==> src/rtl/pipe_pkg.sv <==
// Shared types and default sizes for the elastic pipeline-stage register.
// Optional perf counters in pipe_stage_buf are enabled with PIPE_STAGE_PERF_EN.
package pipe_pkg;

   typedef enum logic [1:0] {
      EMPTY = 2'd0,
      ONE   = 2'd1,
      TWO   = 2'd2
   } pipe_state_e;

   localparam int PIPE_CNT_W_DEF = 16;
   localparam int PIPE_WIDTH_DEF = 64;

endpackage

==> src/rtl/pipe_sat_cnt.sv <==
// Saturating up-counter used for the stage performance counters.
// Instantiated by pipe_stage_buf only when PIPE_STAGE_PERF_EN is defined.
module pipe_sat_cnt
   import pipe_pkg::*;
#(
   parameter int CNT_W = PIPE_CNT_W_DEF
) (
   input  logic             clk,
   input  logic             rst,
   input  logic             inc,
   output logic [CNT_W-1:0] count
);

   localparam logic [CNT_W-1:0] CNT_MAX = {CNT_W{1'b1}};

   // Holds at the all-ones value instead of wrapping; only reset clears it.
   always_ff @(posedge clk or posedge rst) begin
      if (rst) begin
         count <= '0;
      end else if (inc && (count != CNT_MAX)) begin
         count <= count + 1'b1;
      end
   end

endmodule

==> src/rtl/pipe_stage_buf.sv <==
// Elastic valid/ready pipeline-stage register with a two-entry skid buffer.
// Define PIPE_STAGE_PERF_EN to add the stall_cycles / flush_count counters.
module pipe_stage_buf
   import pipe_pkg::*;
#(
   parameter int WIDTH          = PIPE_WIDTH_DEF,
   parameter bit CLEAR_ON_FLUSH = 1'b1,
   parameter int CNT_W          = PIPE_CNT_W_DEF
) (
   input  logic             clk,
   input  logic             rst,
   input  logic             in_valid,
   output logic             in_ready,
   input  logic [WIDTH-1:0] in_data,
   input  logic             flush,
   output logic             out_valid,
   input  logic             out_ready,
   output logic [WIDTH-1:0] out_data
`ifdef PIPE_STAGE_PERF_EN
   ,
   output logic [CNT_W-1:0] stall_cycles,
   output logic [CNT_W-1:0] flush_count
`endif
);

   if (WIDTH < 1) begin : g_bad_width
      $error("pipe_stage_buf: WIDTH must be at least 1");
   end
   if (CNT_W < 1) begin : g_bad_cnt_w
      $error("pipe_stage_buf: CNT_W must be at least 1");
   end

   pipe_state_e      state;
   logic [WIDTH-1:0] main_q;
   logic [WIDTH-1:0] skid_q;
   logic             in_fire;
   logic             out_fire;

   assign in_fire  = in_valid & in_ready;
   assign out_fire = out_valid & out_ready;
   assign out_data = main_q;

   // in_ready and out_valid are kept as their own flops, updated alongside the
   // state, so neither output has a combinational path from out_ready.
   always_ff @(posedge clk or posedge rst) begin
      if (rst) begin
         state     <= EMPTY;
         out_valid <= 1'b0;
         in_ready  <= 1'b1;
         main_q    <= '0;
         skid_q    <= '0;
      end else if (flush) begin
         state     <= EMPTY;
         out_valid <= 1'b0;
         in_ready  <= 1'b1;
         if (CLEAR_ON_FLUSH) begin
            main_q <= '0;
            skid_q <= '0;
         end
      end else begin
         case (state)
            EMPTY: begin
               if (in_fire) begin
                  main_q    <= in_data;
                  state     <= ONE;
                  out_valid <= 1'b1;
                  in_ready  <= 1'b1;
               end
            end
            ONE: begin
               if (in_fire && out_fire) begin
                  main_q <= in_data;
               end else if (in_fire) begin
                  skid_q   <= in_data;
                  state    <= TWO;
                  in_ready <= 1'b0;
               end else if (out_fire) begin
                  state     <= EMPTY;
                  out_valid <= 1'b0;
               end
            end
            TWO: begin
               // Skid entry is younger than main, so it moves forward on drain.
               if (out_fire) begin
                  main_q   <= skid_q;
                  state    <= ONE;
                  in_ready <= 1'b1;
               end
            end
            default: begin
               state     <= EMPTY;
               out_valid <= 1'b0;
               in_ready  <= 1'b1;
            end
         endcase
      end
   end

`ifdef PIPE_STAGE_PERF_EN
   logic stall_inc;

   assign stall_inc = out_valid & ~out_ready & ~flush;

   pipe_sat_cnt #(.CNT_W(CNT_W)) u_stall_cnt (
      .clk   (clk),
      .rst   (rst),
      .inc   (stall_inc),
      .count (stall_cycles)
   );

   pipe_sat_cnt #(.CNT_W(CNT_W)) u_flush_cnt (
      .clk   (clk),
      .rst   (rst),
      .inc   (flush),
      .count (flush_count)
   );
`endif

endmodule

==> config.mk <==
export PLATFORM = asap7
export DESIGN_NAME = pipe_stage_buf
export DESIGN_NICKNAME = d
export VERILOG_FILES = /design/src/rtl/pipe_pkg.sv /design/src/rtl/pipe_sat_cnt.sv /design/src/rtl/pipe_stage_buf.sv
export SDC_FILE = /design/constraint.sdc
export NUM_CORES = 1
export LEC_CHECK = 0
export BUFFER_PORTS_ARGS = -buffer_cell BUFx4_ASAP7_75t_R
export CAP_MARGIN = 20
export CORE_ASPECT_RATIO = 0.6
export CORE_MARGIN = 1.2
export CORE_UTILIZATION = 51
export CORNER = BC
export CTS_CLUSTER_SIZE = 40
export DETAILED_ROUTE_END_ITERATION = 10
export GPL_TIMING_DRIVEN = 0
export HOLD_SLACK_MARGIN = 15.0
export PLACE_DENSITY_LB_ADDON = 0.25
export SLEW_MARGIN = 10
export SYNTH_ARGS = -nofsm -noshare
export SYNTH_HDL_FRONTEND = slang
export SYNTH_HIERARCHICAL = 1
export SYNTH_MINIMUM_KEEP_SIZE = 0
export SYNTH_SLANG_ARGS = --single-unit
==> constraint.sdc <==
# times in ps, capacitances in fF
create_clock -name clk -period 390 [get_ports clk]
set_clock_uncertainty 20 [all_clocks]
set_input_delay 19.5 -clock clk [delete_from_list [all_inputs] [get_ports clk]]
set_output_delay 19.5 -clock clk [all_outputs]
set_load 2 [all_outputs]
### Yosys cells after proc, flatten, opt, wreduce, memory -nomap -nowiden

Cells that the tools add are included.

* equal/unequal tests: 12
* reductions and logical operators: 10
* bitwise operators: 2
* multiplexer cells: 26

Operator list (number)
* two-way mux 64 bit: 7
* one-hot mux 64 bit (3 select lines): 1
* != test 3 bit, second input constant: 7
* two-way mux 2 bit: 6
* AND reduction 4 bit: 3
* two-way mux 1 bit: 9
* one-hot mux 1 bit (3 select lines): 2
* one-hot mux 2 bit (3 select lines): 1
* AND reduction 5 bit: 1
* != test 2 bit, second input constant: 2
* != test 4 bit, second input constant: 1
* nonzero test 2 bit: 2
* nonzero test 4 bit: 1
* AND reduction 3 bit: 1
* AND 1 bit: 2
* == test 2 x 1 -> 1 bit, second input constant: 1
* == test 2 bit, second input constant: 1
* logical NOT 2 bit: 1
* logical AND 1 bit: 1

* logic and storage cells: 55
* flip-flop bits (word level): 132
* bits of input ports: 69
* output and inout bits: 66

### Logic depth before layout (Yosys ltp)

Gate-level depths: netlist (run 1).

* depth in word-level cells: 6
* gate-level depth with buffers: 7
* depth with buffers taken out: 5

### Worst setup path before layout (run 1)

No wires, ideal clock.

* kind: reg-to-reg
* start point: register state[1]
* end point: register main_q[0] (netlist: out_data[0])
* period minus slack after synthesis: 216.4 ps
* buffers on the path: 1
* library setup time: 5.2 ps
* arrival time: 191.1 ps
* setup slack: 173.6 ps
* cell stages (with the launch flop): 6
* cell sequence: DFFASRHQNx1 > INVx3 > AND2x4 > AOI221x1 > BUFx6f > AO21x2

* word-level cells in the longest chain between the ends: 3

Ends and longest elaborated chain
* from (decl): line pipe_stage_buf.sv:33 `pipe_state_e state;`
* from (signal assigned): line pipe_stage_buf.sv:47 `state <= EMPTY;`
* from (signal assigned): line pipe_stage_buf.sv:53 `state <= EMPTY;`
* from (signal assigned): line pipe_stage_buf.sv:65 `state <= ONE;`
* == test 2 x 1 -> 1 bit (tied with other cells): line pipe_stage_buf.sv:61 `case (state)`
* != test 3 bit (no source line) (tied with other cells)
* AND reduction 4 bit (no source line) / two-way mux 64 bit (equally long branches)
* to (signal assigned): line pipe_stage_buf.sv:64 `main_q <= in_data;`
* to (signal assigned): line pipe_stage_buf.sv:72 `main_q <= in_data;`
* to (signal assigned): line pipe_stage_buf.sv:85 `main_q <= skid_q;`
* to (decl): line pipe_stage_buf.sv:34 `logic [WIDTH-1:0] main_q;`

Parallel ways exist; a longest one is shown, timed or not.
A chain may end at the register's enable or synchronous reset.

### Worst setup path in the final report (run 1)

* start point: register state[1]
* end point: register main_q[24] (netlist: out_data[24])

Same word-level chain as after synthesis.

==> summary.txt, run 1 <==
Synthesis
  – Post-synth ARST share: 1.00
  – Synth top area share: 0.517
  – Synthesized area: 96.8 um^2
  – Yosys warns: 32
  – Unique cell type count in the Yosys netlist: 26
  – Largest area contributor in the netlist: DFFASRHQNx1
  – Top area cells in the synthesized netlist: DFFASRHQNx1, OA211x2, AO21x2
  – Register area share after synthesis: 0.517
  – Main synth FF type: DFFASRHQNx1
  – Syn Inst Count: 668
  – Mean post-synth cell area: 0.145 um^2
  – Yosys reg bits: 132

Critical path
  – Reg2Reg Setup Slack: 130 ps
  – Top delay family on crit path: compound AO/OA/AOI/OAI gates
  – Crit path max fanout: 10
  – Largest stage delay, worst path: 70 ps
  – Reg2reg start: state[1]
  – CP max stage cell: AOI221x1
  – Data required, critical path: 425 ps
  – Worst Setup Start Kind: flop
  – Critical Path AT: 295 ps
  – R2R depth: 5
  – Crit-path cells: INVx3, AND2x4, AOI221x1, BUFx6f, AO21x2
  – WP buf/inv: 2
  – Setup Crit Path Kind: flop to flop
  – R2R Path End: out_data[24]
  – Crit. End Element: flop

Clock network
  – Cts bufs inserted: 17
  – Worst-skew pair later-pin latency: 62 ps
  – Max clock buf depth: 2
  – Post-CTS Resized: 0
  – Clk sink count: 132
  – Htree depth: 4
  – Reg clk slew, reported paths: 11 ps
  – Clock root cell: BUFx4
  – CTS tree: built

Global route
  – Largest net degree at the start of global routing: 54
  – Number of global-route vias before repair: 7,894
  – First-pass GRT wire length: 3910 um
  – Tot GR Track Use: 0.114
  – Grt ovf: 0

Power and ir drop
  – Static leakage: 77.8 nW
  – Power density over the cells: 9690 mW/mm^2
  – Worst vdd ir: 3630 uV

Floorplanning
  – Die Span Y: 13.1 um
  – I/O pin count: 135
  – Rows: 38
  – Die area: 264 um^2
  – Die width: 20.2 um
  – Core area: 182 um^2
  – Effective utilization at floorplan: 0.532

Outcome
  – Status: finished, final reports clean

Drt
  – M3 Routed Length: 1320 um
  – Vias: 9,357
  – Final ANT Viol Nets: 0
  – DR iter-0 viols: 233
  – M4 wire length: 377 um
  – Avg Vias per Cell: 6.75
  – First-pass DRT Iterations: 4
  – WL M2: 961 um
  – Total Wirelength: 2740 um
  – Drt drc: 0
  – WL/cell: 1.97 um

Placed design
  – Post-DP HPWL: 1630 um
  – Port Buf Inserts: 134
  – Place WS: 137 ps
  – GP Congestion: 0.550

Layout
  – Final #Nets: 1,366
  – Highest-count cells in the layout ignoring fill and taps: BUFx2, BUFx4, DFFASRHQNx1, TIEHIx1, INVx1
  – Area Growth Syn to Fin: 54.1%
  – Layout cell share with drive strength beyond 1: 0.562
  – Antenna cells: 0
  – Commonest non-fill, non-tap cell in the layout: BUFx2

STA
  – Endpoints failing setup: 0
  – Slew @ Worst Pin: 156 ps
  – Crit share post-route: 0.667
  – Worst rel slew slack: 0.512
  – Hold Slack: 16.4 ps
  – Max Freq: 3.84 GHz
  – PnR worst setup slack: 130 ps
  – Final Max Slew Viols: 0
  – Tmin final: 260 ps
  – RSZ-0062 raised after global routing: no
  – Fin. Hold Viols: 0

Min path
  – Hold path startpoint: flush
  – HP Class: input pin to flop
  – WHS Endpoint: state[1]
  – Worst hold stages: 6

Flow run
  – MaxCap Viol Count: 0
==> flip-flops by register name, indices dropped and copies added, names as in the netlist <==
name       cells
out_data      64
skid_q        64
state          2
in_ready       1
out_valid      1
==> Yosys cell counts (8+ instances only) <==
cell	instances
NOR2x1	32
AND3x1	65
AND2x2	34
BUFx6f	8
AO21x1	38
NAND2x1	36
BUFx2	40
DFFASRHQNx1	132
INVx1	99
AO21x2	61
OA211x2	64
AO32x1	34
BUFx3	9
==> layout make-up <==
cell class	instances	area, um^2
tie	132	5.77
multi-input combinational	376	37.2
timing repair buffer	479	39.3
tap	76	2.22
fill	742	32.6
inverter	102	4.61
clock inverter	10	0.860
sequential	132	50.0
clock buffer	22	4.20
buffer	57	4.87
==> how the worst max path moves through the flow <==
stage / to / depth (start not counted) / startpoint / slack (ps)
finish: out_data[24] / 5 / state[1] / 130
floorplan: in_ready / 1 / rst / 7
global route: out_data[24] / 5 / state[1] / 126
CTS: out_data[3] / 5 / state[1] / 135
global placement: in_ready / 2 / rst / -102
detailed placement: out_data[0] / 5 / state[1] / 137
==> logic make-up (layout without fill, tap and decap cells) <==
| kind of cell | count (synthesis) | after routing | synth area share |
|---|---|---|---|
| AO/OA/AOI/OAI | 203 | 203 | 0.226 |
| buffers and inverters | 159 | 670 | 0.0976 |
| flip-flops | 132 | 132 | 0.517 |
| other | 1 | 132 | 0.000452 |
| AND/OR/NAND/NOR | 173 | 173 | 0.159 |
==> stage by stage <==
stage	TNS [ps]	utilization	power, mW	std cells	cell area [um^2]
global route	0	0.821	1.48	1386	149
CTS	0	0.767	1.41	1253	139
finish	0	0.821	1.44	1386	149
floorplan	0	-	0.703	799	102
global placement	-102	0.651	0.820	1009	118
detailed placement	0	0.655	0.824	1011	119
==> routing by layer <==
layer | track usage | up-vias | part of all wire
M1 | - | 3392 | -
M2 | 0.293 | 4961 | 0.35
M3 | 0.209 | 917 | 0.48
M4 | 0.0307 | 87 | 0.14
M5 | 0.0280 | 0 | 0.027
M6 | 0 | 0 | 0
M7 | 0 | - | 0
==> where the power goes <==
group	internal (mW)	switching [mW]	total [mW]
sequential	0.412	0.0257	0.437
clock	0.312	0.225	0.536
combinational	0.257	0.214	0.471
==> worst reg2reg max path, stage delays in order, from the launching register on <==
cell,delay (ps)
DFFASRHQNx1,61
INVx3,22
AND2x4,19
AOI221x1,71
BUFx6f,42
AO21x2,21
==> timing repair <==
item	CTS	global route
hold endpoints to repair	264	116
hold buffers	210	133
setup buffers	0	0
Power figures use the tool's default switching activity.
==> inputs of run 2 (changes only) <==
CORE_UTILIZATION = 55   (was 51)
clock period = 240 ps   (was 390 ps; I/O delays follow)
==> summary.txt, run 2 (same netlist as run 1, synthesis figures left out) <==
Global route
  – Tot GR Track Use: 0.124 (+0.0105)
  – Largest net degree at the start of global routing: 51 (-5.6%)
  – First-pass GRT wire length: 4050 um (+3.5%)
  – Grt ovf: 0 (unchanged)
  – Number of global-route vias before repair: 8,189 (+3.7%)

Power and ir drop
  – Internal cell power: 1.56 mW (+60%)
  – Sw Share: 0.336 (+0.0145)
  – Power density over the cells: 15,300 mW/mm^2 (+58%)
  – Clock network fraction of total power: 0.361 (-0.010)
  – Sequential Power Share: 0.302 (about the same)
  – Combinational Power Share: 0.337 (+0.011)
  – Worst vdd ir: 6850 uV (+89%)
  – Total power: 2.36 mW (+63%)
  – Switching power: 0.792 mW (+71%)
  – Static leakage: 79.3 nW (+2.0%)

Drt
  – DR iter-0 viols: 289 (+24%)
  – Drt drc: 0 (unchanged)
  – WL/cell: 2.12 um (+7.6%)
  – Final ANT Viol Nets: 0 (unchanged)
  – First-pass DRT Iterations: 4 (unchanged)
  – Total Wirelength: 3060 um (+12%)
  – Vias: 9,824 (+5.0%)
  – Avg Vias per Cell: 6.82 (+1.1%)

Layout
  – Fill cells: 543 (-27%)
  – Antenna cells: 0 (unchanged)
  – Highest-count cells in the layout ignoring fill and taps: BUFx2, BUFx4, DFFASRHQNx1, TIEHIx1, INVx1
  – Layout cell share with drive strength beyond 1: 0.580 (+0.0180)
  – Area Growth Syn to Fin: 58.7%
  – Final #Nets: 1,422 (+4.1%)
  – Commonest non-fill, non-tap cell in the layout: BUFx2

STA
  – Max Freq: 4.19 GHz (+8.9%)
  – Slew @ Worst Pin: 115 ps (-41.4 ps)
  – Tmin final: 239 ps (-21.3 ps)
  – PnR worst setup slack: 1.13 ps (-129 ps)
  – Worst rel slew slack: 0.642 (+0.129)
  – Crit share post-route: 0.995 (+0.328)
  – Final Max Slew Viols: 0 (unchanged)
  – Hold Slack: 16.3 ps (-0.155 ps)
  – Endpoints failing setup: 0 (unchanged)
  – Fin. Hold Viols: 0 (unchanged)

Outcome
  – Status: finished, final reports clean

Clock network
  – Max clock buf depth: 2 (unchanged)
  – Reg clk slew, reported paths: 13 ps (+2 ps)
  – Cts bufs inserted: 17 (unchanged)
  – Clk sink count: 132 (unchanged)
  – Worst-skew pair later-pin latency: 62 ps (about the same)
  – Clock root cell: BUFx4
  – CTS tree: built
  – Htree depth: 4 (unchanged)

Min path
  – Hold path startpoint: in_data[27]
  – HP Class: input pin to flop
  – Worst hold stages: 7 (+1)

Placed design
  – GP Congestion: 0.547 (-0.56%)
  – Port Buf Inserts: 134 (unchanged)
  – Post-DP HPWL: 1610 um (-1.5%)
  – Place WS: -7.62 ps (-145 ps)

Floorplanning
  – Die Span Y: 12.7 um (-3.0%)
  – Core area: 170 um^2 (-6.2%)
  – Die area: 247 um^2 (-6.2%)
  – Rows: 37 (-2.6%)
  – Die width: 19.5 um (-3.3%)
  – Effective utilization at floorplan: 0.568 (+0.0352)
  – I/O pin count: 135 (unchanged)

Critical path
  – Crit-path cells: BUFx3, AND3x4, AO221x1, BUFx6f, BUFx3, OA211x2, AO21x2
  – Crit. End Element: flop
  – Crit path max fanout: 10 (unchanged)
  – Worst Setup Start Kind: flop
  – Top delay family on crit path: compound AO/OA/AOI/OAI gates
  – Largest stage delay, worst path: 57 ps (-14 ps)
  – Critical Path AT: 276 ps (-19 ps)
  – CP max stage cell: DFFASRHQNx1
  – R2R depth: 7 (+2)
  – Data required, critical path: 277 ps (-148 ps)
  – WP depth: 7 (+2)
  – Reg2reg start: state[1]
  – Setup Crit Path Kind: flop to flop
  – WP buf/inv: 3 (+1)
  – Worst Setup SP: state[1]
  – CP dominant cell by count: BUFx3

Flow run
  – MaxCap Viol Count: 0 (unchanged)
-- run 2: power groups by stage --
stage	registers, mW	logic, mW	clock network, mW
after floorplan	0.719	0.422	0
after global placement	0.721	0.609	0
after detailed placement	0.721	0.616	0
after CTS	0.709	0.699	0.849
after global routing	0.714	0.823	0.877
final	0.711	0.795	0.851
-- run 2: final timing paths --
kind                                end  slack (ps)
min                          skid_q[27]          16
min in group asynchronous    skid_q[60]          30
max                        out_data[63]           1
min reg2reg                  skid_q[54]          27
max reg2reg                out_data[63]           1
max in group asynchronous     skid_q[6]          67
-- run 2: final cells by class --
type | instances | area, um^2 | share of cell area
multi-input cells | 376 | 37.2 | 0.242
well taps | 74 | 2.16 | 0.0141
inverters | 102 | 4.61 | 0.0300
tie cells | 132 | 5.77 | 0.0376
flip-flops and latches | 132 | 50.0 | 0.326
repair buffers | 535 | 43.6 | 0.284
clock buffers | 20 | 3.75 | 0.0244
plain buffers | 57 | 4.88 | 0.0318
clock inverters | 12 | 1.56 | 0.0102
-- run 2: worst min-delay path, cell delays in order --
cell and delay, ps:
BUFx2 10, BUFx2 12, BUFx2 12, BUFx4 17
BUFx2 13, BUFx2 13, OA211x2 21
-- run 2: metal layers --
layer | vias up | wire [um] | global-route usage | share of wire
M1 | 3504 | - | - | -
M2 | 5124 | 922 | 0.300 | 0.30
M3 | 1044 | 1560 | 0.241 | 0.51
M4 | 148 | 445 | 0.0359 | 0.15
M5 | 2 | 123 | 0.0356 | 0.040
M6 | 2 | 0 | 0 | 0
M7 | - | 2 | 0.000231 | 0.00065
-- run 2: per-stage QoR --
stage	cells	setup TNS [ps]	cell area [um^2]	utilization
floorplan	799	0	102	-
global placement	1007	-309	118	0.694
detailed placement	1009	-309	119	0.698
CTS	1254	0	140	0.821
global route	1440	-3.65	154	0.901
finish	1440	0	154	0.901
-- run 2: repair_timing --
action,4_1_cts,5_1_grt
hold buffers,210,181
endpoints found under the setup margin,60,64
setup buffers,3,5
resized for setup,0,1
endpoints found under the hold margin,264,102
pin swaps,0,0
==> inputs of run 3 (changes only) <==
CAP_MARGIN = not set   (was 20)
CORE_ASPECT_RATIO = 0.5   (was 0.6)
==> summary.txt, run 3 (same netlist as run 1, synthesis figures left out) <==
Drt
  – DR iter-0 viols: 306 (+5.9%)
  – Avg Vias per Cell: 6.90 (+1.2%)
  – First-pass DRT Iterations: 4 (unchanged)
  – Total Wirelength: 2910 um (-4.7%)
  – Final ANT Viol Nets: 0 (unchanged)
  – Vias: 9,827 (+0.031%)
  – Drt drc: 0 (unchanged)
  – WL/cell: 2.05 um (-3.6%)

Placed design
  – GP Congestion: 0.558 (+2.0%)
  – Port Buf Inserts: 134 (unchanged)
  – Cells after DPL: 1,003 (-0.59%)
  – Post-DP HPWL: 1590 um (-1.1%)

Clock network
  – Cts bufs inserted: 17 (unchanged)
  – Worst-skew pair later-pin latency: 61 ps (about the same)
  – Max clock buf depth: 2 (unchanged)
  – Htree depth: 4 (unchanged)
  – Clock root cell: BUFx4
  – CTS tree: built
  – Clk sink count: 132 (unchanged)
  – Reg clk slew, reported paths: 11 ps (-2 ps)

Floorplanning
  – Core area: 172 um^2 (+0.62%)
  – Die Span Y: 11.8 um (-7.1%)
  – Die area: 249 um^2 (+0.73%)
  – Effective utilization at floorplan: 0.564 (-0.00347)
  – Rows: 34 (-8.1%)
  – Die width: 21.2 um (+8.4%)
  – I/O pin count: 135 (unchanged)

Global route
  – First-pass GRT wire length: 3970 um (-2.0%)
  – Number of global-route vias before repair: 8,202 (+0.16%)
  – Grt ovf: 0 (unchanged)
  – Tot GR Track Use: 0.121 (-0.00279)
  – Largest net degree at the start of global routing: 52 (+2.0%)

STA
  – Tmin final: 236 ps (-3.30 ps)
  – Max Freq: 4.25 GHz (+1.4%)
  – Hold Slack: 15.7 ps (-0.562 ps)
  – Crit share post-route: 0.982 (-0.0138)
  – Endpoints failing setup: 0 (unchanged)
  – Fin. Hold Viols: 0 (unchanged)
  – Final Max Slew Viols: 0 (unchanged)
  – Slew @ Worst Pin: 127 ps (+12.5 ps)
  – Worst rel slew slack: 0.603 (-0.0391)

Min path
  – Worst hold stages: 7 (unchanged)
  – Hold path startpoint: in_data[21]
  – WHS Endpoint: skid_q[21]
  – HP Class: input pin to flop

Layout
  – Multi-input logic area: 37.2 um^2 (unchanged)
  – Final Non-Filler Cells: 1,424 (-1.1%)
  – Antenna cells: 0 (unchanged)
  – Layout cell share with drive strength beyond 1: 0.577 (-0.00310)
  – Final #Nets: 1,412 (-0.70%)
  – Area Growth Syn to Fin: 57.6%
  – Highest-count cells in the layout ignoring fill and taps: BUFx2, BUFx4, DFFASRHQNx1, TIEHIx1, INVx1
  – Fill cells: 585 (+7.7%)
  – Finished Core Util: 0.889 (-0.0117)
  – Commonest non-fill, non-tap cell in the layout: BUFx2
  – FF/Latch Area: 50.0 um^2 (unchanged)

Flow run
  – MaxCap Viol Count: 0 (unchanged)

Critical path
  – Crit path max fanout: 10 (unchanged)
  – R2R Path End: out_data[47]
  – Critical Path AT: 262 ps (-14 ps)
  – Worst Setup Start Kind: flop
  – R2R depth: 7 (unchanged)
  – Reg2Reg Setup Slack: 4 ps (+3 ps)
  – Data required, critical path: 267 ps (-10 ps)
  – Setup Crit Path Kind: flop to flop
  – Reg2reg start: state[1]
  – Crit. End Element: flop

Power and ir drop
  – Sw Share: 0.312 (-0.0244)
  – Clock network fraction of total power: 0.379 (+0.018)
  – Switching power: 0.749 mW (-5.5%)
  – Sequential Power Share: 0.296 (-0.006)
  – Static leakage: 79.0 nW (-0.38%)
  – Internal cell power: 1.65 mW (+5.7%)
  – Total power: 2.40 mW (+1.9%)
  – Worst vdd ir: 6960 uV (+1.7%)
  – Combinational Power Share: 0.326 (-0.011)
  – Power density over the cells: 15,800 mW/mm^2 (+2.6%)

Outcome
  – Status: finished, final reports clean
[run 3: cell type report]
class                   instances  area share
plain buffers                  57      0.0319
clock buffers                  26      0.0315
clock inverters                 6     0.00306
inverters                     102      0.0302
multi-input cells             376       0.244
flip-flops and latches        132       0.328
well taps                      68      0.0130
tie cells                     132      0.0379
repair buffers                525       0.280
[run 3: power groups by stage]
stage / registers [mW] / clock network [mW] / logic (mW)
floorplan: 0.719 / 0 / 0.422
CTS: 0.710 / 0.903 / 0.695
finish: 0.711 / 0.910 / 0.782
detailed placement: 0.722 / 0 / 0.615
global route: 0.714 / 0.934 / 0.809
global placement: 0.722 / 0 / 0.605
[run 3: layer usage]
layer / wire length [um] / GRT usage / vias up / part of all wire
M4: 375 / 0.0320 / 173 / 0.13
M6: 0 / 0 / 0 / 0
M3: 1530 / 0.258 / 1035 / 0.53
M1: - / - / 3484 / -
M5: 119 / 0.0323 / 2 / 0.041
M2: 885 / 0.270 / 5133 / 0.30
M7: 0 / 0 / - / 0
[run 3: worst max-delay path, cell delays in order (launching register included)]
cell         delay, ps
DFFASRHQNx1         57
INVx3               17
NAND2x2             19
BUFx3               24
BUFx2               27
AO21x1              18
AND3x1              19
AO21x2              13
[run 3: how the worst max path moves through the flow]
stage / from / endpoint / slack (ps)
after floorplan: state[1] / out_data[0] / 24
after global placement: rst / in_ready / -23
after detailed placement: state[1] / out_data[1] / -10
after CTS: state[0] / skid_q[26] / 4
after global routing: state[1] / out_data[47] / -3
final: state[1] / out_data[47] / 4
[run 3: what timing repair did]
action / in CTS / in global routing
hold endpoints to repair: 264 / 103
resized for setup: 0 / 0
gates cloned: 0 / 0
setup buffers: 2 / 2
setup endpoints to repair: 60 / 59
hold buffers: 208 / 177
[run 3: metrics by stage]
step	area, um^2	TNS [ps]	setup WS [ps]
6_report	153	0	4.43
3_5_place_dp	119	-387	-9.69
2_1_floorplan	102	0	23.6
3_3_place_gp	118	-372	-22.9
4_1_cts	139	0	3.61
5_1_grt	153	-7.26	-2.78
